`config.mk`:
```
export PLATFORM = asap7
export DESIGN_NAME = execute_unit
export DESIGN_NICKNAME = d
export VERILOG_FILES = /design/src/rtl/execute_unit.sv
export SDC_FILE = /design/constraint.sdc
export NUM_CORES = 1
export LEC_CHECK = 0
export BUFFER_PORTS_ARGS = -buffer_cell BUFx2_ASAP7_75t_R
export CORE_ASPECT_RATIO = 1.1
export CORE_UTILIZATION = 31
export CORNER = BC
export DETAILED_ROUTE_END_ITERATION = 16
export PLACE_DENSITY = 0.52
export SYNTH_ARGS = -nofsm -noshare
export SYNTH_HDL_FRONTEND = slang
export SYNTH_SLANG_ARGS = --single-unit
export TNS_END_PERCENT = 5
```
`constraint.sdc`:
```
# times in ps, capacitances in fF
create_clock -name clk -period 1010 [get_ports clk]
set_input_delay 151.5 -clock clk [delete_from_list [all_inputs] [get_ports clk]]
set_output_delay 151.5 -clock clk [all_outputs]
set_load 0.5 [all_outputs]
```
`src/rtl/execute_unit.sv`:
```
// Execute stage: operand forwarding, 16-bit ALU with {N,Z,C,V} flags and the memory-stage register.
// Define EXECUTE_MUL_EN to build the multi-cycle shift-add MUL (op 8); otherwise op 8 yields 0.
module execute_unit (
  input  logic        clk,
  input  logic        reset,
  input  logic        wre_execute,
  input  logic        write_memory_enable_execute,
  input  logic [1:0]  select_writeback_data_mux_execute,
  input  logic [3:0]  aluOp_execute,
  input  logic [15:0] srcA_in,
  input  logic [15:0] srcB_in,
  input  logic [3:0]  rs1_execute,
  input  logic [3:0]  rs2_execute,
  input  logic [3:0]  rd_execute,
  input  logic        wre_writeback,
  input  logic [3:0]  rd_writeback,
  input  logic [15:0] result_writeback,
  output logic        stall,
  output logic        wre_memory,
  output logic        write_memory_enable_memory,
  output logic [1:0]  select_writeback_data_mux_memory,
  output logic [3:0]  rd_memory,
  output logic [15:0] alu_result_memory,
  output logic [15:0] store_data_memory,
  output logic [3:0]  flags_memory
);

  logic        wre_q, wme_q;
  logic [1:0]  sel_q;
  logic [3:0]  rd_q, flags_q;
  logic [15:0] alu_q, store_q;

  logic [15:0] op_a, op_b, res_d;
  logic [3:0]  flags_d;
  logic [16:0] sum;
  logic        c_d, v_d;

`ifdef EXECUTE_MUL_EN
  typedef enum logic [1:0] {S_IDLE, S_BUSY, S_DONE} state_t;
  state_t      state_q;
  logic [3:0]  cnt_q;
  logic [15:0] acc_q, mul_a_q, mul_b_q;

  assign stall = (state_q == S_BUSY) || (state_q == S_IDLE && aluOp_execute == 4'd8);
`else
  assign stall = 1'b0;
`endif

  // Memory-stage result has priority over writeback; r0 is never forwarded.
  always_comb begin
    op_a = srcA_in;
    if (wre_q && rd_q == rs1_execute && rs1_execute != '0)
      op_a = alu_q;
    else if (wre_writeback && rd_writeback == rs1_execute && rs1_execute != '0)
      op_a = result_writeback;

    op_b = srcB_in;
    if (wre_q && rd_q == rs2_execute && rs2_execute != '0)
      op_b = alu_q;
    else if (wre_writeback && rd_writeback == rs2_execute && rs2_execute != '0)
      op_b = result_writeback;
  end

  always_comb begin
    sum   = '0;
    res_d = '0;
    c_d   = 1'b0;
    v_d   = 1'b0;
    case (aluOp_execute)
      4'd0: begin
        sum   = {1'b0, op_a} + {1'b0, op_b};
        res_d = sum[15:0];
        c_d   = sum[16];
        v_d   = (op_a[15] == op_b[15]) && (res_d[15] != op_a[15]);
      end
      4'd1: begin
        sum   = {1'b0, op_a} + {1'b0, ~op_b} + 17'd1;
        res_d = sum[15:0];
        c_d   = sum[16];
        v_d   = (op_a[15] != op_b[15]) && (res_d[15] != op_a[15]);
      end
      4'd2: res_d = op_a & op_b;
      4'd3: res_d = op_a | op_b;
      4'd4: res_d = op_a ^ op_b;
      4'd5: res_d = op_a << op_b[3:0];
      4'd6: res_d = op_a >> op_b[3:0];
      4'd7: res_d = op_b;
`ifdef EXECUTE_MUL_EN
      // Only reaches the register from DONE; IDLE and BUSY are stalled into bubbles.
      4'd8: res_d = acc_q;
`endif
      4'd9: res_d = op_a;
      default: res_d = '0;
    endcase
    flags_d = {res_d[15], res_d == '0, c_d, v_d};
  end

  always_ff @(posedge clk) begin
    if (reset || stall) begin
      wre_q   <= 1'b0;
      wme_q   <= 1'b0;
      sel_q   <= '0;
      rd_q    <= '0;
      alu_q   <= '0;
      store_q <= '0;
      flags_q <= '0;
    end else begin
      wre_q   <= wre_execute;
      wme_q   <= write_memory_enable_execute;
      sel_q   <= select_writeback_data_mux_execute;
      rd_q    <= rd_execute;
      alu_q   <= res_d;
      store_q <= op_b;
      flags_q <= flags_d;
    end
  end

`ifdef EXECUTE_MUL_EN
  always_ff @(posedge clk) begin
    if (reset) begin
      state_q <= S_IDLE;
      cnt_q   <= '0;
      acc_q   <= '0;
      mul_a_q <= '0;
      mul_b_q <= '0;
    end else begin
      case (state_q)
        S_IDLE: if (aluOp_execute == 4'd8) begin
          mul_a_q <= op_a;
          mul_b_q <= op_b;
          acc_q   <= '0;
          cnt_q   <= '0;
          state_q <= S_BUSY;
        end
        S_BUSY: begin
          if (mul_b_q[0]) acc_q <= acc_q + mul_a_q;
          mul_a_q <= mul_a_q << 1;
          mul_b_q <= mul_b_q >> 1;
          cnt_q   <= cnt_q + 4'd1;
          if (cnt_q == 4'd15) state_q <= S_DONE;
        end
        S_DONE:  state_q <= S_IDLE;
        default: state_q <= S_IDLE;
      endcase
    end
  end
`endif

  assign wre_memory                       = wre_q;
  assign write_memory_enable_memory       = wme_q;
  assign select_writeback_data_mux_memory = sel_q;
  assign rd_memory                        = rd_q;
  assign alu_result_memory                = alu_q;
  assign store_data_memory                = store_q;
  assign flags_memory                     = flags_q;

endmodule

```
`asap7_excerpts/config.mk`:
```
# Excerpt of asap7/config.mk
# A value set with ?= is a default, which the design's own settings replace.
export DONT_USE_CELLS          = *x1p*_ASAP7* *xp*_ASAP7*
export DONT_USE_CELLS          += SDF* ICG*
export IO_PLACER_H             ?= M4
export IO_PLACER_V             ?= M5
export PLACE_DENSITY ?= 0.60
export MIN_ROUTING_LAYER       ?= M2
export MIN_CLK_ROUTING_LAYER   ?= M4
export MAX_ROUTING_LAYER       ?= M7
```
`asap7_excerpts/tech.lef`:
```
# Excerpt of asap7/lef/asap7_tech_1x_201209.lef
LAYER M2
  TYPE ROUTING ;
  DIRECTION HORIZONTAL ;
  WIDTH 0.018 ;
  PITCH 0.045 0.036 ;
END M2
LAYER M3
  TYPE ROUTING ;
  DIRECTION VERTICAL ;
  PITCH 0.036 ;
  WIDTH 0.018 ;
END M3
LAYER M4
  TYPE ROUTING ;
  DIRECTION HORIZONTAL ;
  PITCH 0.048 ;
  WIDTH 0.024 ;
END M4
LAYER M5
  TYPE ROUTING ;
  DIRECTION VERTICAL ;
  PITCH 0.048 ;
  WIDTH 0.024 ;
END M5
LAYER M6
  TYPE ROUTING ;
  DIRECTION HORIZONTAL ;
  PITCH 0.064 ;
  WIDTH 0.032 ;
END M6
LAYER M7
  TYPE ROUTING ;
  DIRECTION VERTICAL ;
  PITCH 0.064 ;
  WIDTH 0.032 ;
  TYPE ROUTING ;
  DIRECTION VERTICAL ;
END M7
# Excerpt of asap7/lef/asap7sc7p5t_28_R_1x_220121a.lef
SITE asap7sc7p5t
  CLASS CORE ;
  SIZE 0.054 BY 0.270 ;
END asap7sc7p5t
```
`asap7_excerpts/setRC.tcl`:
```
# Excerpt of asap7/setRC.tcl
# kohm/um and fF/um, for estimates until the routed wires are extracted.
set_layer_rc -layer M2 -resistance 4.62311E-02 -capacitance 1.84542E-01
set_layer_rc -layer M3 -resistance 3.63251E-02 -capacitance 1.53955E-01
set_layer_rc -layer M4 -resistance 2.03083E-02 -capacitance 1.89434E-01
set_layer_rc -layer M5 -resistance 1.93005E-02 -capacitance 1.71593E-01
set_layer_rc -layer M6 -resistance 1.18619E-02 -capacitance 1.76146E-01
set_layer_rc -layer M7 -resistance 1.25311E-02 -capacitance 1.47030E-01
set_wire_rc -signal -resistance 3.23151E-02 -capacitance 1.73323E-01
set_wire_rc -clock -resistance 5.13971E-02 -capacitance 1.44549E-01
```
`asap7_excerpts/cells.lib`:
```
/* An excerpt, not the whole library; the values are those that the flow read. It holds, for a
   selection of cell families, the type with the most instances after synthesis of run 1. It also
   covers part of the worst setup path after synthesis of run 1. Some of that path's arcs have their
   delay table, with only the index points near the path's slews and loads. Where several tables fit
   an arc's edges, the slowest sets its delay; tables that set no delay on this path are left out.
   The other tables are samples, cut to their first index points. Units and nominal conditions, the
   same in each file, are given once. Everything else is left out. */
/* asap7/lib/NLDM/asap7sc7p5t_AO_RVT_FF_nldm_211120.lib.gz */
library (asap7sc7p5t_AO_RVT_FF_nldm_211120) {
  delay_model : table_lookup;
  capacitive_load_unit (1,ff);
  leakage_power_unit : "1pW";
  time_unit : "1ps";
  voltage_unit : "1V";
  nom_temperature : 0;
  nom_voltage : 0.77;
  operating_conditions (PVT_0P77V_0C) {
    process : 1;
    temperature : 0;
    voltage : 0.77;
  }
  power_lut_template (power_template_7x7_x1) {
    variable_1 : input_transition_time;
    variable_2 : total_output_net_capacitance;
  }
  cell (AO21x1_ASAP7_75t_R) {
    area : 0.08748;
    leakage_power () {
      value : 82.0151;
    }
    pin (Y) {
      direction : output;
      function : "(A1 * A2) + (B)";
      internal_power () {
        related_pin : "B";
        when : "(!A1 * !A2)";
        rise_power (power_template_7x7_x1) {
          index_1 ("5, 10, 20");
          index_2 ("0.72, 1.44");
          values ( \
            "0.124563, 0.130423", \
            "0.118582, 0.123404", \
            "0.11508, 0.119451" \
          );
        }
      }
    }
    pin (A1) {
      direction : input;
      capacitance : 0.620008;
    }
    pin (A2) {
      direction : input;
      capacitance : 0.634173;
    }
    pin (B) {
      direction : input;
      capacitance : 0.634463;
    }
  }
}
/* asap7/lib/NLDM/asap7sc7p5t_INVBUF_RVT_FF_nldm_220122.lib.gz */
library (asap7sc7p5t_INVBUF_RVT_FF_nldm_211120) {
  lu_table_template (delay_template_7x7_x1) {
    variable_1 : input_net_transition;
    variable_2 : total_output_net_capacitance;
  }
  cell (BUFx3_ASAP7_75t_R) {
    area : 0.08748;
    pin (Y) {
      direction : output;
      function : "A";
      timing () {
        related_pin : "A";
        timing_sense : positive_unate;
        timing_type : combinational;
        cell_fall (delay_template_7x7_x1) {
          index_1 ("5, 10");
          index_2 ("5.76, 11.52");
          values ( \
            "16.5021, 21.2998", \
            "18.1104, 22.91" \
          );
        }
      }
    }
    pin (A) {
      direction : input;
      capacitance : 0.693513;
    }
  }
  cell (INVx1_ASAP7_75t_R) {
    area : 0.04374;
    leakage_power () {
      value : 32.6162;
    }
    pin (Y) {
      direction : output;
      function : "!A";
      timing () {
        related_pin : "A";
        timing_sense : negative_unate;
        timing_type : combinational;
        cell_rise (delay_template_7x7_x1) {
          index_1 ("20, 40");
          index_2 ("0.72, 1.44");
          values ( \
            "8.68634, 11.5546", \
            "11.5826, 15.3862" \
          );
        }
      }
    }
    pin (A) {
      direction : input;
      capacitance : 0.683716;
    }
  }
}
/* asap7/lib/NLDM/asap7sc7p5t_OA_RVT_FF_nldm_211120.lib.gz */
library (asap7sc7p5t_OA_RVT_FF_nldm_211120) {
  lu_table_template (delay_template_7x7_x1) {
    variable_1 : input_net_transition;
    variable_2 : total_output_net_capacitance;
  }
  cell (OAI21x1_ASAP7_75t_R) {
    area : 0.11664;
    pin (Y) {
      direction : output;
      function : "(!A1 * !A2) + (!B)";
      timing () {
        related_pin : "B";
        timing_sense : negative_unate;
        timing_type : combinational;
        when : "(!A1 * A2)";
        cell_fall (delay_template_7x7_x1) {
          index_1 ("5, 10, 20");
          index_2 ("0.72, 1.44");
          values ( \
            "6.41503, 7.94793", \
            "7.78411, 9.36725", \
            "9.66994, 11.7389" \
          );
        }
      }
    }
    pin (A1) {
      direction : input;
      capacitance : 1.23921;
    }
    pin (A2) {
      direction : input;
      capacitance : 1.07892;
    }
    pin (B) {
      direction : input;
      capacitance : 1.37889;
    }
  }
}
/* asap7/lib/NLDM/asap7sc7p5t_SIMPLE_RVT_FF_nldm_211120.lib.gz */
library (asap7sc7p5t_SIMPLE_RVT_FF_nldm_250407) {
  lu_table_template (delay_template_7x7) {
    variable_1 : input_net_transition;
    variable_2 : total_output_net_capacitance;
  }
  power_lut_template (power_template_7x7) {
    variable_1 : input_transition_time;
    variable_2 : total_output_net_capacitance;
  }
  cell (AND2x2_ASAP7_75t_R) {
    area : 0.08748;
    cell_leakage_power : 91.3895;
    leakage_power () {
      value : 91.3895;
    }
    pin (Y) {
      direction : output;
      function : "(A * B)";
      internal_power () {
        related_pin : "B";
        rise_power (power_template_7x7) {
          index_1 ("5, 10, 20");
          index_2 ("1.44, 2.88, 5.76");
          values ( \
            "0.577474, 0.596758, 0.615319", \
            "0.568742, 0.585598, 0.606037", \
            "0.557753, 0.568179, 0.590072" \
          );
        }
      }
    }
    pin (A) {
      direction : input;
      capacitance : 0.565527;
    }
    pin (B) {
      direction : input;
      capacitance : 0.577011;
    }
  }
  cell (AND5x1_ASAP7_75t_R) {
    area : 0.11664;
    pin (Y) {
      direction : output;
      function : "(A * B * C * D * E)";
      timing () {
        related_pin : "E";
        timing_sense : positive_unate;
        timing_type : combinational;
        cell_rise (delay_template_7x7) {
          index_1 ("10, 20");
          index_2 ("5.76, 11.52, 23.04");
          values ( \
            "43.8972, 59.8088, 90.289", \
            "44.9093, 60.8201, 91.3055" \
          );
        }
      }
    }
    pin (A) {
      direction : input;
      capacitance : 0.565781;
    }
    pin (B) {
      direction : input;
      capacitance : 0.521039;
    }
    pin (C) {
      direction : input;
      capacitance : 0.519626;
    }
    pin (D) {
      direction : input;
      capacitance : 0.519304;
    }
    pin (E) {
      direction : input;
      capacitance : 0.560405;
    }
  }
  cell (OR4x1_ASAP7_75t_R) {
    area : 0.10206;
    pin (Y) {
      direction : output;
      function : "(A) + (B) + (C) + (D)";
      timing () {
        related_pin : "D";
        timing_sense : positive_unate;
        timing_type : combinational;
        cell_fall (delay_template_7x7) {
          index_1 ("5, 10, 20");
          index_2 ("1.44, 2.88, 5.76");
          values ( \
            "28.3551, 33.0621, 40.9857", \
            "29.148, 33.85, 41.7729", \
            "30.6621, 35.3639, 43.2724" \
          );
        }
      }
    }
    pin (A) {
      direction : input;
      capacitance : 0.65693;
    }
    pin (B) {
      direction : input;
      capacitance : 0.613645;
    }
    pin (C) {
      direction : input;
      capacitance : 0.612334;
    }
    pin (D) {
      direction : input;
      capacitance : 0.630443;
    }
  }
}
```
Yosys cells after proc, flatten, opt, wreduce, memory -nomap -nowiden
Index checks and enable logic that the tools add are counted.
{ "classes": {"add_sub_neg": 3, "n_eq_ne": 16, "shift": 2, "mux": 7, "n_bitwise": 4, "n_reduce_logical": 14} }
{ "ops": {"columns": ["operator", "count"], "rows": [
  ["$pmux W16 S9", 1],
  ["$mux W16", 4],
  ["$add A16 B16 Y17", 2],
  ["$add A17 B1 Y17 const B", 1],
  ["$and A16 B16 Y16", 1],
  ["$eq A4 B3 Y1 const B", 4],
  ["$eq A4 B4 Y1", 4],
  ["$logic_not A16 Y1", 1],
  ["$not A16 Y16", 1],
  ["$or A16 B16 Y16", 1],
  ["$shl A16 B4 Y16", 1],
  ["$shr A16 B4 Y16", 1],
  ["$xor A16 B16 Y16", 1],
  ["$logic_and A1 B1 Y1", 10],
  ["$eq A4 B2 Y1 const B", 2],
  ["$reduce_bool A4 Y1", 2],
  ["$eq A4 B1 Y1 const B", 1],
  ["$eq A4 B4 Y1 const B", 1],
  ["$logic_not A4 Y1", 1],
  ["$pmux W1 S2", 2],
  ["$ne A1 B1 Y1", 3],
  ["$eq A1 B1 Y1", 1]
]} }
{ "word_totals": {"reg_bits": 44, "word_cells": 53} }

Depth between registers and ports, before layout
Gate-level depths: netlist of run 1.
{ "logic_depth": {"ltp_word": 11, "depth_mapped": 19, "mapped_depth_nobuf": 16} }

Worst setup path after synthesis of run 1
No wires, ideal clock.
{ "synth_path": {"path_kind": "input to register", "start": "input rs2_execute[0]", "end": "register flags_q[2], in the netlist flags_memory[2]", "t_arrival_ps": 574.4, "t_required_ps": 994.6, "path_slack_ps": 420.1, "cell_stages": 18, "path_buffers": 3, "path_cell_list": "BUFx3 > OR4x1 > NAND2x2 > OA31x2 > OA31x2 > BUFx2 > BUFx2 > AND2x2 > FAx1 > INVx1 > OA222x2 > OAI21x1 > AOI21x1 > AND4x1 > AND5x1 > AND5x1 > AND5x1 > AND5x2"} }
{ "synth_between": {"elab_chain_len": 10, "elab_cells_between_ends": 20, "classes_between": "add/sub: 3; eq/ne: 2; shift: 2; mux: 3; bitwise: 4; reduce/logical: 6"} }
{ "synth_lines": {"columns": ["item", "line", "text"], "rows": [
  ["start: declaration", "13", "input logic [3:0] rs2_execute,"],
  ["$eq A4 B4 Y1", "60", "else if (wre_writeback && rd_writeback == rs2_execute && rs2_execute != '0)"],
  ["$logic_and A1 B1 Y1 (2 in series)", "60", null],
  ["$mux W16", "60", null],
  ["$mux W16 *", "58", "if (wre_q && rd_q == rs2_execute && rs2_execute != '0)"],
  ["$not A16 Y16", "77", "sum = {1'b0, op_a} + {1'b0, ~op_b} + 17'd1;"],
  ["$add A16 B16 Y17", "77", null],
  ["$add A17 B1 Y17", "77", null],
  ["$pmux W16 S9 *", "69", "case (aluOp_execute)"],
  ["$logic_not A16 Y1 *", "95", "flags_d = {res_d[15], res_d == '0, c_d, v_d};"],
  ["end signal: assignment", "114", "flags_q <= flags_d;"],
  ["end: declaration", "30", "logic [3:0] rd_q, flags_q;"]
]} }
Every way passes the cells marked *; elsewhere a longest branch is shown, timed or not.
A chain may end at the register's enable or synchronous reset.

Final worst setup path of run 1
{ "layout_path": {"start": "input rs2_execute[1]", "end": "register flags_q[2], in the netlist flags_memory[2]"} }
Same word-level chain as after synthesis.

Use of the excerpt's cells after synthesis of run 1
{ "synth_cells_by_type": {"columns": ["cell_type", "count", "area_um2"], "rows": [
  ["INVx1", 112, 4.899],
  ["AND2x2", 83, 7.261],
  ["AO21x1", 62, 5.424],
  ["OR4x1", 27, 2.756],
  ["OAI21x1", 19, 2.216],
  ["BUFx3", 15, 1.312],
  ["AND5x1", 3, 0.350],
  ["other types (43)", 676, 89.113],
  ["all cells", 997, 113.330]
]} }

Cell delays on the worst setup path before layout of run 1
No wires, ideal clock.
{ "synth_path_start": {"path_kind": "input to register", "port_arrival_ps": 151.5} }
{ "synth_path_arcs": {"columns": ["cell_type", "arc", "edges", "input_transition_ps", "fanout", "load_cap_fF", "arc_delay_ps"], "rows": [
  ["BUFx3", "A to Y", "fall to fall", 0.0, 8, 6.90, 15.8],
  ["OR4x1", "D to Y", "fall to fall", 14.6, 2, 3.14, 35.3],
  ["NAND2x2", "A to Y", "fall to rise", 22.0, 8, 6.54, 20.4],
  ["OA31x2", "A3 to Y", "rise to rise", 26.9, 1, 0.96, 23.1],
  ["OA31x2", "A1 to Y", "rise to rise", 8.4, 9, 6.02, 29.8],
  ["BUFx2", "A to Y", "rise to rise", 23.0, 10, 7.54, 26.5],
  ["BUFx2", "A to Y", "rise to rise", 25.4, 10, 8.03, 27.6],
  ["AND2x2", "A to Y", "rise to rise", 26.9, 1, 2.24, 19.7],
  ["FAx1", "B to SN", "rise to fall", 11.1, 1, 0.68, 27.3],
  ["INVx1", "A to Y", "fall to rise", 21.8, 1, 0.56, 8.3],
  ["OA222x2", "B2 to Y", "rise to rise", 9.7, 1, 1.38, 26.5],
  ["OAI21x1", "B to Y", "rise to fall", 11.4, 1, 1.24, 9.2],
  ["AOI21x1", "B to Y", "fall to rise", 11.4, 1, 0.63, 9.1],
  ["AND4x1", "D to Y", "rise to rise", 11.9, 2, 1.66, 26.0],
  ["AND5x1", "E to Y", "rise to rise", 16.0, 1, 0.52, 30.0],
  ["AND5x1", "D to Y", "rise to rise", 11.2, 1, 0.52, 29.4],
  ["AND5x1", "C to Y", "rise to rise", 11.3, 1, 1.03, 30.0],
  ["AND5x2", "E to Y", "rise to rise", 14.1, 1, 0.62, 29.1]
]} }
{ "synth_path_end": {"t_arrival_ps": 574.4, "t_required_ps": 994.6, "path_slack_ps": 420.1} }

==> results of run 1 <==
==> critical path, stage by stage <==
cell and delay (ps):
BUFx2 18, XOR2x2 26, AOI211x1 87, AND4x1 43, OA31x2 52, NAND2x1 18, INVx1 21, FAx1 39
OA222x2 32, OAI21x1 10, AOI21x1 11, AND4x1 27, AND5x1 31, AND5x1 34, AND5x1 32, AND5x2 29
==> cells by family (layout without fill, tap and decap cells) <==
logic type      count (synthesis)  count (layout)  synth area share [%]
compound gates                349             349                  40.9
buf+inv                       188             241                  9.71
fa+ha+maj                      27              27                  3.25
xor+xnor                       50              50                  7.13
simple gates                  339             339                  27.9
flops                          43              43                  11.1
other cells                     1               1                0.0386
==> flip-flops by register name, summed over array words and instances, names as in the netlist <==
signal / cells
alu_result_memory: 15
write_memory_enable_memory: 1
store_data_memory: 16
rd_memory: 4
flags_memory: 4
select_writeback_data_mux_memory: 2
wre_memory: 1
==> metrics by stage <==
stage | instances | cell area [um2] | hold slack, ps | worst slack (ps)
after floorplan | 997 | 113 | 61.4 | 420
after global placement | 1188 | 120 | 66.1 | 296
after detailed placement | 1188 | 120 | 64.5 | 293
after CTS | 1196 | 122 | 65.9 | 348
after global routing | 1196 | 122 | 68.1 | 328
final | 1196 | 122 | 66.1 | 335
==> layer usage <==
metal	vias to the layer above	part of all wire (%)
M7	-	0
M6	0	0
M5	0	3.2
M4	127	10
M3	799	50
M2	5683	36
M1	3711	-
==> placed cells by master, fill, tap and decap left out, types with 11 or more instances in the layout <==
master / instances
BUFx2: 119
INVx1: 112
AND2x2: 83
AO21x1: 62
NAND2x1: 55
NOR2x1: 51
DFFHQNx1: 43
OR3x1: 41
OA211x2: 41
OA21x2: 38
XNOR2x2: 35
AO32x1: 31
AOI21x1: 29
OR4x1: 27
AO31x2: 27
MAJx2: 25
AND3x1: 24
OR2x2: 21
AND4x1: 19
OAI21x1: 19
OAI22x1: 17
OA22x2: 16
AOI211x1: 15
AOI22x1: 12
XOR2x2: 11
==> power breakdown <==
group / leakage [nW] / total (mW) / internal [mW] / switching [mW]
logic: 68.2 / 0.222 / 0.101 / 0.121
clock network: 1.11 / 0.0569 / 0.0329 / 0.0239
registers: 6.92 / 0.0726 / 0.0698 / 0.00286
==> final cells by class <==
class,instances,area (um2)
sequential,43,12.5
multi-input combinational,765,89.7
timing repair buffer,118,8.60
clock buffer,8,1.25
inverter,115,5.09
tie,1,0.0437
fill,1830,237
tap,146,4.26
==> how the worst min path moves through the flow <==
stage / to / slack [ps]
global route: store_data_memory[14] / 68
floorplan: store_data_memory[14] / 61
finish: store_data_memory[14] / 66
global placement: store_data_memory[14] / 66
detailed placement: store_data_memory[14] / 65
CTS: store_data_memory[14] / 66
==> flow_summary_export.csv, run 1 <==
group,metric,value,unit
detailed_routing,wl_per_cell,3.12,um
finish,n_antenna_cell,0,
floorplanning,die_h,22.1,um
finish,area_delta_synth_final,7.23,%
floorplanning,core_area,359,um2
floorplanning,start_util,31.6,%
global_routing,grt_pass1_wl,5400,um
timing,worstMarginPinSlew,219,ps
clock_network,htreeDepth,2,
global_routing,grt_usage,9.85,%
min_path,hold_path_depth,2,
worst_setup_path,arrival,712,ps
worst_setup_path,worstPathMaxFanout,45,
detailed_routing,ant_nets,0,
yosys,post-synth-top-count-cell,"INVx1",
timing,hold_violations,0,
place,post-dp-hpwl,2900,um
clock_network,cts_setup_buffers,0,
global_routing,grt_max_degree,46,
yosys,synth.top_cells.by_area,"DFFHQNx1 (11%), AND2x2 (6.4%), AO31x2 (5.6%), XNOR2x2 (5.0%), AO21x1 (4.8%)",
finish,fin_util,33.9,%
yosys,synthFlopType,"DFFHQNx1",
worst_setup_path,crit_type,"input port to flip-flop",
clock_network,cts_made_buffers,5,
worst_setup_path,crit_end,"flags_memory[2]",
worst_setup_path,start_kind,"input port",
global_routing,grt.busiest_layer,"M2",
finish,final_nets,1126,
timing,min_period,675,ps
yosys,syn_area,113,um2
timing,fin_skew,3.09,ps
detailed_routing,routed_via_density,8.63,
clock_network,cts_tree,"built",
floorplanning,fp.dieW,20.2,um
pwr,power.total,352,uW
clock_network,root_buffer,"BUFx4",
global_routing,use_m2,21.2,%
timing,clock.fmax,1480,MHz
place,gp_congestion,0.612,
global_routing,grt_util_m3,21.1,%
timing,rsz0062_at_grt,"false",
floorplanning,dieArea,446,um2
yosys,ys_ff_latch,43,
yosys,synth_fp_nets,1074,
yosys,synth_top_area_share,11.1,%
detailed_routing,m3_length,1880,um
yosys,avgSynthCellArea,0.114,um2
clock_network,clkTransAtPathRegs,20,ps
timing,drv_slew,0,
global_routing,m4_usage,2.79,%
clock_network,cts.sinks,43,
detailed_routing,wl_m4,375,um
yosys,seq_area_frac_synth,11.1,%
global_routing,grt_pass1_vias,9130,
floorplanning,core.rowCount,73,
floorplanning,io_pins,120,
worst_setup_path,reg2reg_depth,15,
worst_setup_path,required,1047,ps
timing,fin_setup_tns,0,ps
clock_network,clock_path_buffers,2,
pwr,p_leak,76.3,nW
detailed_routing,wl_m2,1350,um
detailed_routing,drt-total-wl,3730,um
yosys,synth-async-reset-ratio,0,%
detailed_routing,vias,10300,
worst_setup_path,end_kind,"flip-flop",
detailed_routing,drtPass1Iterations,4,
place,io_buffers,118,
worst_setup_path,rr_startpoint,"rd_memory[3]",
clock_network,ctsHoldBuffers,0,
status,status,"completed",
global_routing,overflow,0,
timing,fin_crit_sh,66.8,%
worst_setup_path,critPathLaunch,"rs2_execute[1]",
detailed_routing,drc,0,
timing,relSlewSlack,31.7,%
timing,setup_violations,0,
pwr,power_density,2890,nW/um2
worst_setup_path,r2r_slack,432,ps
yosys,yosysUniqueCellTypes,50,
yosys,syn-instance-count,997,
min_path,min_path_type,"flip-flop to flip-flop",
yosys,yosys_warnings,1,
detailed_routing,drt_iter0_drc,231,
clock_network,cts_repair_resize_count,0,
yosys,synth_common_cells,"INVx1 (112), AND2x2 (83), AO21x1 (62)",
pwr,peakVddDrop,1170,uV
worst_setup_path,regToRegEndpoint,"flags_memory[2]",
clock_network,clock_latency,45,ps
job,cap_violations,0,
finish,drive_gt1_share,43.1,%
yosys,yosys.area.top_type,"DFFHQNx1",
min_path,min_from,"alu_result_memory[14]",
Power figures use the tool's default switching activity.
==> run 2: changes to the inputs <==
--- a/config.mk
+++ b/config.mk
@@ -10,7 +10,7 @@
 export CORE_UTILIZATION = 31
 export CORNER = BC
 export DETAILED_ROUTE_END_ITERATION = 16
-export PLACE_DENSITY = 0.52
+export PLACE_DENSITY = 0.54
 export SYNTH_ARGS = -nofsm -noshare
 export SYNTH_HDL_FRONTEND = slang
 export SYNTH_SLANG_ARGS = --single-unit
==> constraint.sdc (replaced) <==
# times in ps, capacitances in fF
create_clock -name clk -period 545 [get_ports clk]
set_input_delay 81.75 -clock clk [delete_from_list [all_inputs] [get_ports clk]]
set_output_delay 81.75 -clock clk [all_outputs]
set_load 0.5 [all_outputs]
==> run 2 against run 1 <==
  * Sequential share of layout area is 0.18 points lower
  * Wire length shrank 1.6%
  * Global-route usage down 0.058 points
  * Setup slack got worse by 260 ps
==> flow_summary_export.csv, run 2 (synthesis results as in run 1) <==
group,metric,value,unit
clock_network,cts_setup_buffers,0,
clock_network,cts_tree,"built",
worst_setup_path,worstPathMaxFanout,18,
timing,rsz0062_at_grt,"false",
min_path,hold_path_depth,2,
status,status,"completed",
global_routing,overflow,0,
pwr,switching_share,44.2,%
global_routing,grt_usage,9.79,%
timing,min_period,470,ps
worst_setup_path,worst_path_most_repeated_cell,"AND5x1",
detailed_routing,drt_iter0_drc,275,
pwr,pwr-share-seq,21.6,%
timing,fin_hold_ws,45.3,ps
detailed_routing,vias,10100,
floorplanning,dieArea,446,um2
pwr,intPower,348,uW
worst_setup_path,reg2reg_depth,15,
timing,clock.fmax,2130,MHz
floorplanning,start_util,31.6,%
detailed_routing,m3_length,1890,um
timing,worstMarginPinSlew,151,ps
floorplanning,core_area,359,um2
detailed_routing,wl_per_cell,3.00,um
finish,largest_reg_flops,16,
clock_network,cts_repair_resize_count,0,
worst_setup_path,rr_startpoint,"rd_memory[2]",
clock_network,cts_made_buffers,5,
detailed_routing,drt-total-wl,3670,um
pwr,p_switching,276,uW
place,post-place-cells,1216,
worst_setup_path,cp.depth,15,
timing,fin_skew,3.45,ps
finish,final_area,124,um2
worst_setup_path,crit_buf_inv,1,
clock_network,clock_path_buffers,2,
clock_network,clock_latency,46,ps
detailed_routing,drc,0,
finish,n_antenna_cell,0,
floorplanning,core.rowCount,73,
detailed_routing,wl_m4,337,um
floorplanning,die_h,22.1,um
floorplanning,io_pins,120,
timing,fin_crit_sh,86.2,%
pwr,p_comb_share,67.1,%
detailed_routing,ant_nets,0,
timing,relSlewSlack,52.9,%
clock_network,htreeDepth,2,
worst_setup_path,crit_path_cell_trace,"XOR2x2 > AND5x2 > AO32x1 > OA22x2 > NAND2x1 > INVx1 > FAx1 > OA222x2 > OAI21x1 > AOI21x1 > AND4x1 > AND5x1 > AND5x1 > AND5x1 > AND5x2",
place,place_area,123,um2
worst_setup_path,r2r_slack,75,ps
pwr,peakVddDrop,1640,uV
pwr,p_leak,78.3,nW
finish,final_cell_mix,"BUFx2 (119), INVx1 (112), AND2x2 (83)",
timing,drv_slew,0,
global_routing,grt_pass1_wl,5390,um
timing,hold_violations,0,
worst_setup_path,slowest_delay,53,ps
clock_network,cts.sinks,43,
place,post-dp-hpwl,2970,um
worst_setup_path,end_kind,"flip-flop",
worst_setup_path,cpMaxStageDelayCell,"DFFHQNx1",
clock_network,clkTransAtPathRegs,20,ps
timing,fin_setup_tns,0,ps
global_routing,grt_max_degree,44,
detailed_routing,wl_m2,1330,um
job,cap_violations,0,
detailed_routing,routed_via_density,8.27,
min_path,whs_endpoint,"rd_memory[1]",
timing,setup_violations,0,
floorplanning,fp.dieW,20.2,um
worst_setup_path,start_kind,"flip-flop",
worst_setup_path,crit_type,"flip-flop to flip-flop",
finish,drive_gt1_share,44.6,%
worst_setup_path,required,585,ps
finish,final_nets,1154,
pwr,pwr-share-clk,11.4,%
min_path,min_from,"rd_execute[1]",
place,gp_congestion,0.650,
clock_network,root_buffer,"BUFx4",
finish,final_cells,1224,
detailed_routing,drtPass1Iterations,5,
min_path,min_path_type,"input port to flip-flop",
global_routing,grt_pass1_vias,9287,
pwr,power_density,5040,nW/um2
worst_setup_path,path_delay_family,"simple AND/OR/NAND/NOR gates",
worst_setup_path,arrival,509,ps
finish,final_common_cell,"BUFx2",
finish,area_delta_synth_final,9.19,%
worst_setup_path,regToRegEndpoint,"flags_memory[2]",
place,io_buffers,118,
clock_network,ctsHoldBuffers,0,
==> run 2: cell count changes in the layout (fill, tap and decap cells not counted), sizes merged <==
cell  previous run  this run
INV            115       117
BUF            126       152
==> run 2: worst max path at each step <==
stage / slack (ps) / endpoint / startpoint
4_1_cts: 78 / flags_memory[2] / rd_memory[1]
3_3_place_gp: 35 / flags_memory[2] / rs1_execute[1]
6_report: 75 / flags_memory[2] / rd_memory[2]
3_5_place_dp: 32 / flags_memory[2] / rs1_execute[1]
5_1_grt: 63 / flags_memory[2] / rd_memory[1]
2_1_floorplan: 25 / flags_memory[2] / rs2_execute[0]
==> run 2: power groups by stage <==
stage	sequential [mW]	combinational, mW	clock [mW]
final	0.135	0.418	0.0709
after CTS	0.135	0.416	0.0740
after global placement	0.139	0.414	0
after detailed placement	0.139	0.415	0
after global routing	0.135	0.433	0.0768
after floorplan	0.138	0.350	0
==> run 2: through the flow <==
stage | utilization, % | power (mW) | worst slack [ps]
after floorplan | - | 0.488 | 24.9
after global placement | 34.3 | 0.553 | 35.3
after detailed placement | 34.3 | 0.554 | 31.6
after CTS | 34.5 | 0.624 | 78.3
after global routing | 34.5 | 0.645 | 63.0
final | 34.5 | 0.624 | 75.2
==> run 2: worst reg2reg max path: stages (launching register included) <==
cell and delay [ps]:
DFFHQNx1 53, XOR2x2 32, AND5x2 48, AO32x1 32
OA22x2 27, NAND2x1 14, INVx1 16, FAx1 38
OA222x2 31, OAI21x1 10, AOI21x1 10, AND4x1 27
AND5x1 32, AND5x1 33, AND5x1 32, AND5x2 29
==> run 2: final cells by class <==
cell class | count | area, um2
Fill cell | 1872 | 235
Multi-Input combinational cell | 765 | 89.7
Sequential cell | 43 | 12.5
Timing Repair Buffer | 146 | 11.3
Inverter | 115 | 5.09
Tap cell | 146 | 4.26
Clock buffer | 6 | 0.583
Clock inverter | 2 | 0.146
Tie cell | 1 | 0.0437
==> run 2: per-layer routing <==
metal	share of wire [%]	up-vias	global-route usage (%)
M7	0	-	0
M6	0	0	0
M5	3.1	0	2.22
M4	9.2	105	2.95
M3	51	634	21.3
M2	36	5622	20.7
M1	-	3767	-
==> run 3: changes to the inputs <==
--- a/config.mk
+++ b/config.mk
@@ -11,6 +11,7 @@
 export CORNER = BC
 export DETAILED_ROUTE_END_ITERATION = 16
 export PLACE_DENSITY = 0.54
+export REMOVE_ABC_BUFFERS = 1
 export SYNTH_ARGS = -nofsm -noshare
 export SYNTH_HDL_FRONTEND = slang
 export SYNTH_SLANG_ARGS = --single-unit
==> run 3 against run 2 <==
  * Largest cell class unchanged
  * Sequential power barely moved
  * Die area did not move
  * Highest routed layer is now M6
  * Power rose by 2.1%
  * Maximum frequency is 0.98% lower
  * Clock power up 18%
  * Design area up 0.66%
==> flow_summary_export.csv, run 3 (synthesis results as in run 1) <==
group,metric,value,unit
worst_setup_path,crit_type,"flip-flop to flip-flop",
floorplanning,core_area,359,um2
timing,min_period,474,ps
clock_network,cts_setup_buffers,0,
place,io_buffers,118,
finish,drive_gt1_share,45.0,%
clock_network,clkTransAtPathRegs,20,ps
pwr,pwr-share-clk,13.2,%
status,status,"completed",
pwr,p_switching,274,uW
worst_setup_path,required,583,ps
detailed_routing,drc,0,
floorplanning,die_h,22.1,um
timing,fin_skew,4.29,ps
clock_network,clock_latency,47,ps
detailed_routing,vias,10300,
clock_network,cts.sinks,43,
worst_setup_path,end_kind,"flip-flop",
global_routing,overflow,0,
floorplanning,core.rowCount,73,
detailed_routing,routed_via_density,8.33,
detailed_routing,drt-total-wl,3650,um
global_routing,grt_pass1_wl,5360,um
finish,final_cells,1231,
finish,final_nets,1161,
global_routing,grt_usage,9.71,%
pwr,peakVddDrop,1510,uV
timing,relSlewSlack,68.3,%
timing,drv_slew,0,
clock_network,root_buffer,"BUFx4",
timing,clock.fmax,2110,MHz
worst_setup_path,arrival,513,ps
timing,fin_crit_sh,87.1,%
pwr,p_comb_share,65.8,%
place,gp_congestion,0.638,
timing,fin_setup_tns,0,ps
finish,area_delta_synth_final,9.91,%
worst_setup_path,start_kind,"flip-flop",
global_routing,grt_max_degree,40,
floorplanning,start_util,31.6,%
clock_network,ctsHoldBuffers,0,
timing,setup_violations,0,
clock_network,cts_repair_resize_count,0,
min_path,min_path_type,"input port to flip-flop",
detailed_routing,ant_nets,0,
clock_network,cts_tree,"built",
floorplanning,dieArea,446,um2
finish,largest_reg_flops,16,
worst_setup_path,slowest_delay,54,ps
pwr,intPower,362,uW
detailed_routing,drtPass1Iterations,4,
detailed_routing,drt_iter0_drc,257,
worst_setup_path,cpMaxStageDelayCell,"DFFHQNx1",
floorplanning,fp.dieW,20.2,um
worst_setup_path,worstPathMaxFanout,19,
detailed_routing,wl_per_cell,2.97,um
place,post-dp-hpwl,2950,um
global_routing,grt_pass1_vias,9146,
clock_network,htreeDepth,2,
clock_network,clock_path_buffers,2,
pwr,pwr-share-seq,21.1,%
timing,worstMarginPinSlew,102,ps
worst_setup_path,crit_path_cell_trace,"XOR2x2 > AND5x2 > NAND2x2 > BUFx6f > OA22x2 > NAND3x1 > OR2x2 > AO21x1 > AND4x1 > AND3x1 > AND5x1 > AND5x1 > AND5x1 > AND5x2",
clock_network,cts_made_buffers,5,
pwr,power_density,5110,nW/um2
finish,fin_util,34.7,%
place,post-place-cells,1223,
pwr,switching_share,43.1,%
pwr,p_leak,79.1,nW
timing,hold_violations,0,
finish,n_antenna_cell,0,
timing,rsz0062_at_grt,"false",
floorplanning,io_pins,120,
worst_setup_path,worst_path_most_repeated_cell,"AND5x1",
job,cap_violations,0,
finish,final_cell_mix,"BUFx2 (118), INVx1 (112), AND2x2 (83)",
timing,fin_hold_ws,45.5,ps
finish,final_common_cell,"BUFx2",
==> run 3: changes by cell type in the layout (fill, tap and decap cells not counted) <==
cell / change
BUFx4f: +1
INVx3: -1
BUFx2: -1
BUFx12: +1
BUFx3: +7
==> run 3: power by group through the flow <==
| stage | registers [mW] | logic [mW] | clock network [mW] |
|---|---|---|---|
| 5_1_grt | 0.135 | 0.433 | 0.0893 |
| 3_3_place_gp | 0.139 | 0.415 | 0 |
| 2_1_floorplan | 0.138 | 0.330 | 0 |
| 4_1_cts | 0.134 | 0.416 | 0.0859 |
| 6_report | 0.134 | 0.419 | 0.0839 |
| 3_5_place_dp | 0.139 | 0.415 | 0 |
==> run 3: cell type report <==
cell class / count / area [um2]
Clock inverter: 1 / 0.0729
Tie cell: 1 / 0.0437
Sequential cell: 43 / 12.5
Tap cell: 146 / 4.26
Timing Repair Buffer: 153 / 12.0
Fill cell: 1834 / 234
Multi-Input combinational cell: 765 / 89.7
Clock buffer: 7 / 0.860
Inverter: 115 / 5.09
==> run 3: path summary, 6_finish.rpt <==
path / startpoint / end / slack (ps) / cells past startpoint
setup reg to reg: rd_memory[2] / flags_memory[2] / 71 / 14
hold / removal: wre_execute / wre_memory / 45 / 2
setup / recovery: rd_memory[2] / flags_memory[2] / 71 / 14
hold reg to reg: alu_result_memory[14] / store_data_memory[14] / 60 / 2
==> run 3: metal layers <==
| layer | global-route usage (%) | part of all wire [%] | wire (um) | up-vias |
|---|---|---|---|---|
| M1 | - | - | - | 3780 |
| M2 | 21.3 | 37 | 1340 | 5682 |
| M5 | 1.53 | 1.9 | 70 | 2 |
| M6 | 0 | 0.055 | 2 | 0 |
| M3 | 21.0 | 51 | 1860 | 701 |
| M7 | 0 | 0 | 0 | - |
| M4 | 2.76 | 10 | 375 | 90 |
==> run 3: stage by stage <==
step	power [mW]	cell area (um2)	worst slack, ps
6_report	0.637	125	70.6
5_1_grt	0.657	125	59.1
4_1_cts	0.636	125	76.0
3_5_place_dp	0.554	124	30.3
3_3_place_gp	0.554	124	33.6
2_1_floorplan	0.467	107	-22.7
==> run 3: critical path: cells and delay by family (launching register included) <==
kind                      cells  cell delay (ps)
AOI/OAI and AO/OA             2               53
xor gates and xnor gates      1               31
buffers and inverters         1               24
DFF                           1               54
and+or+nand+nor              10              287
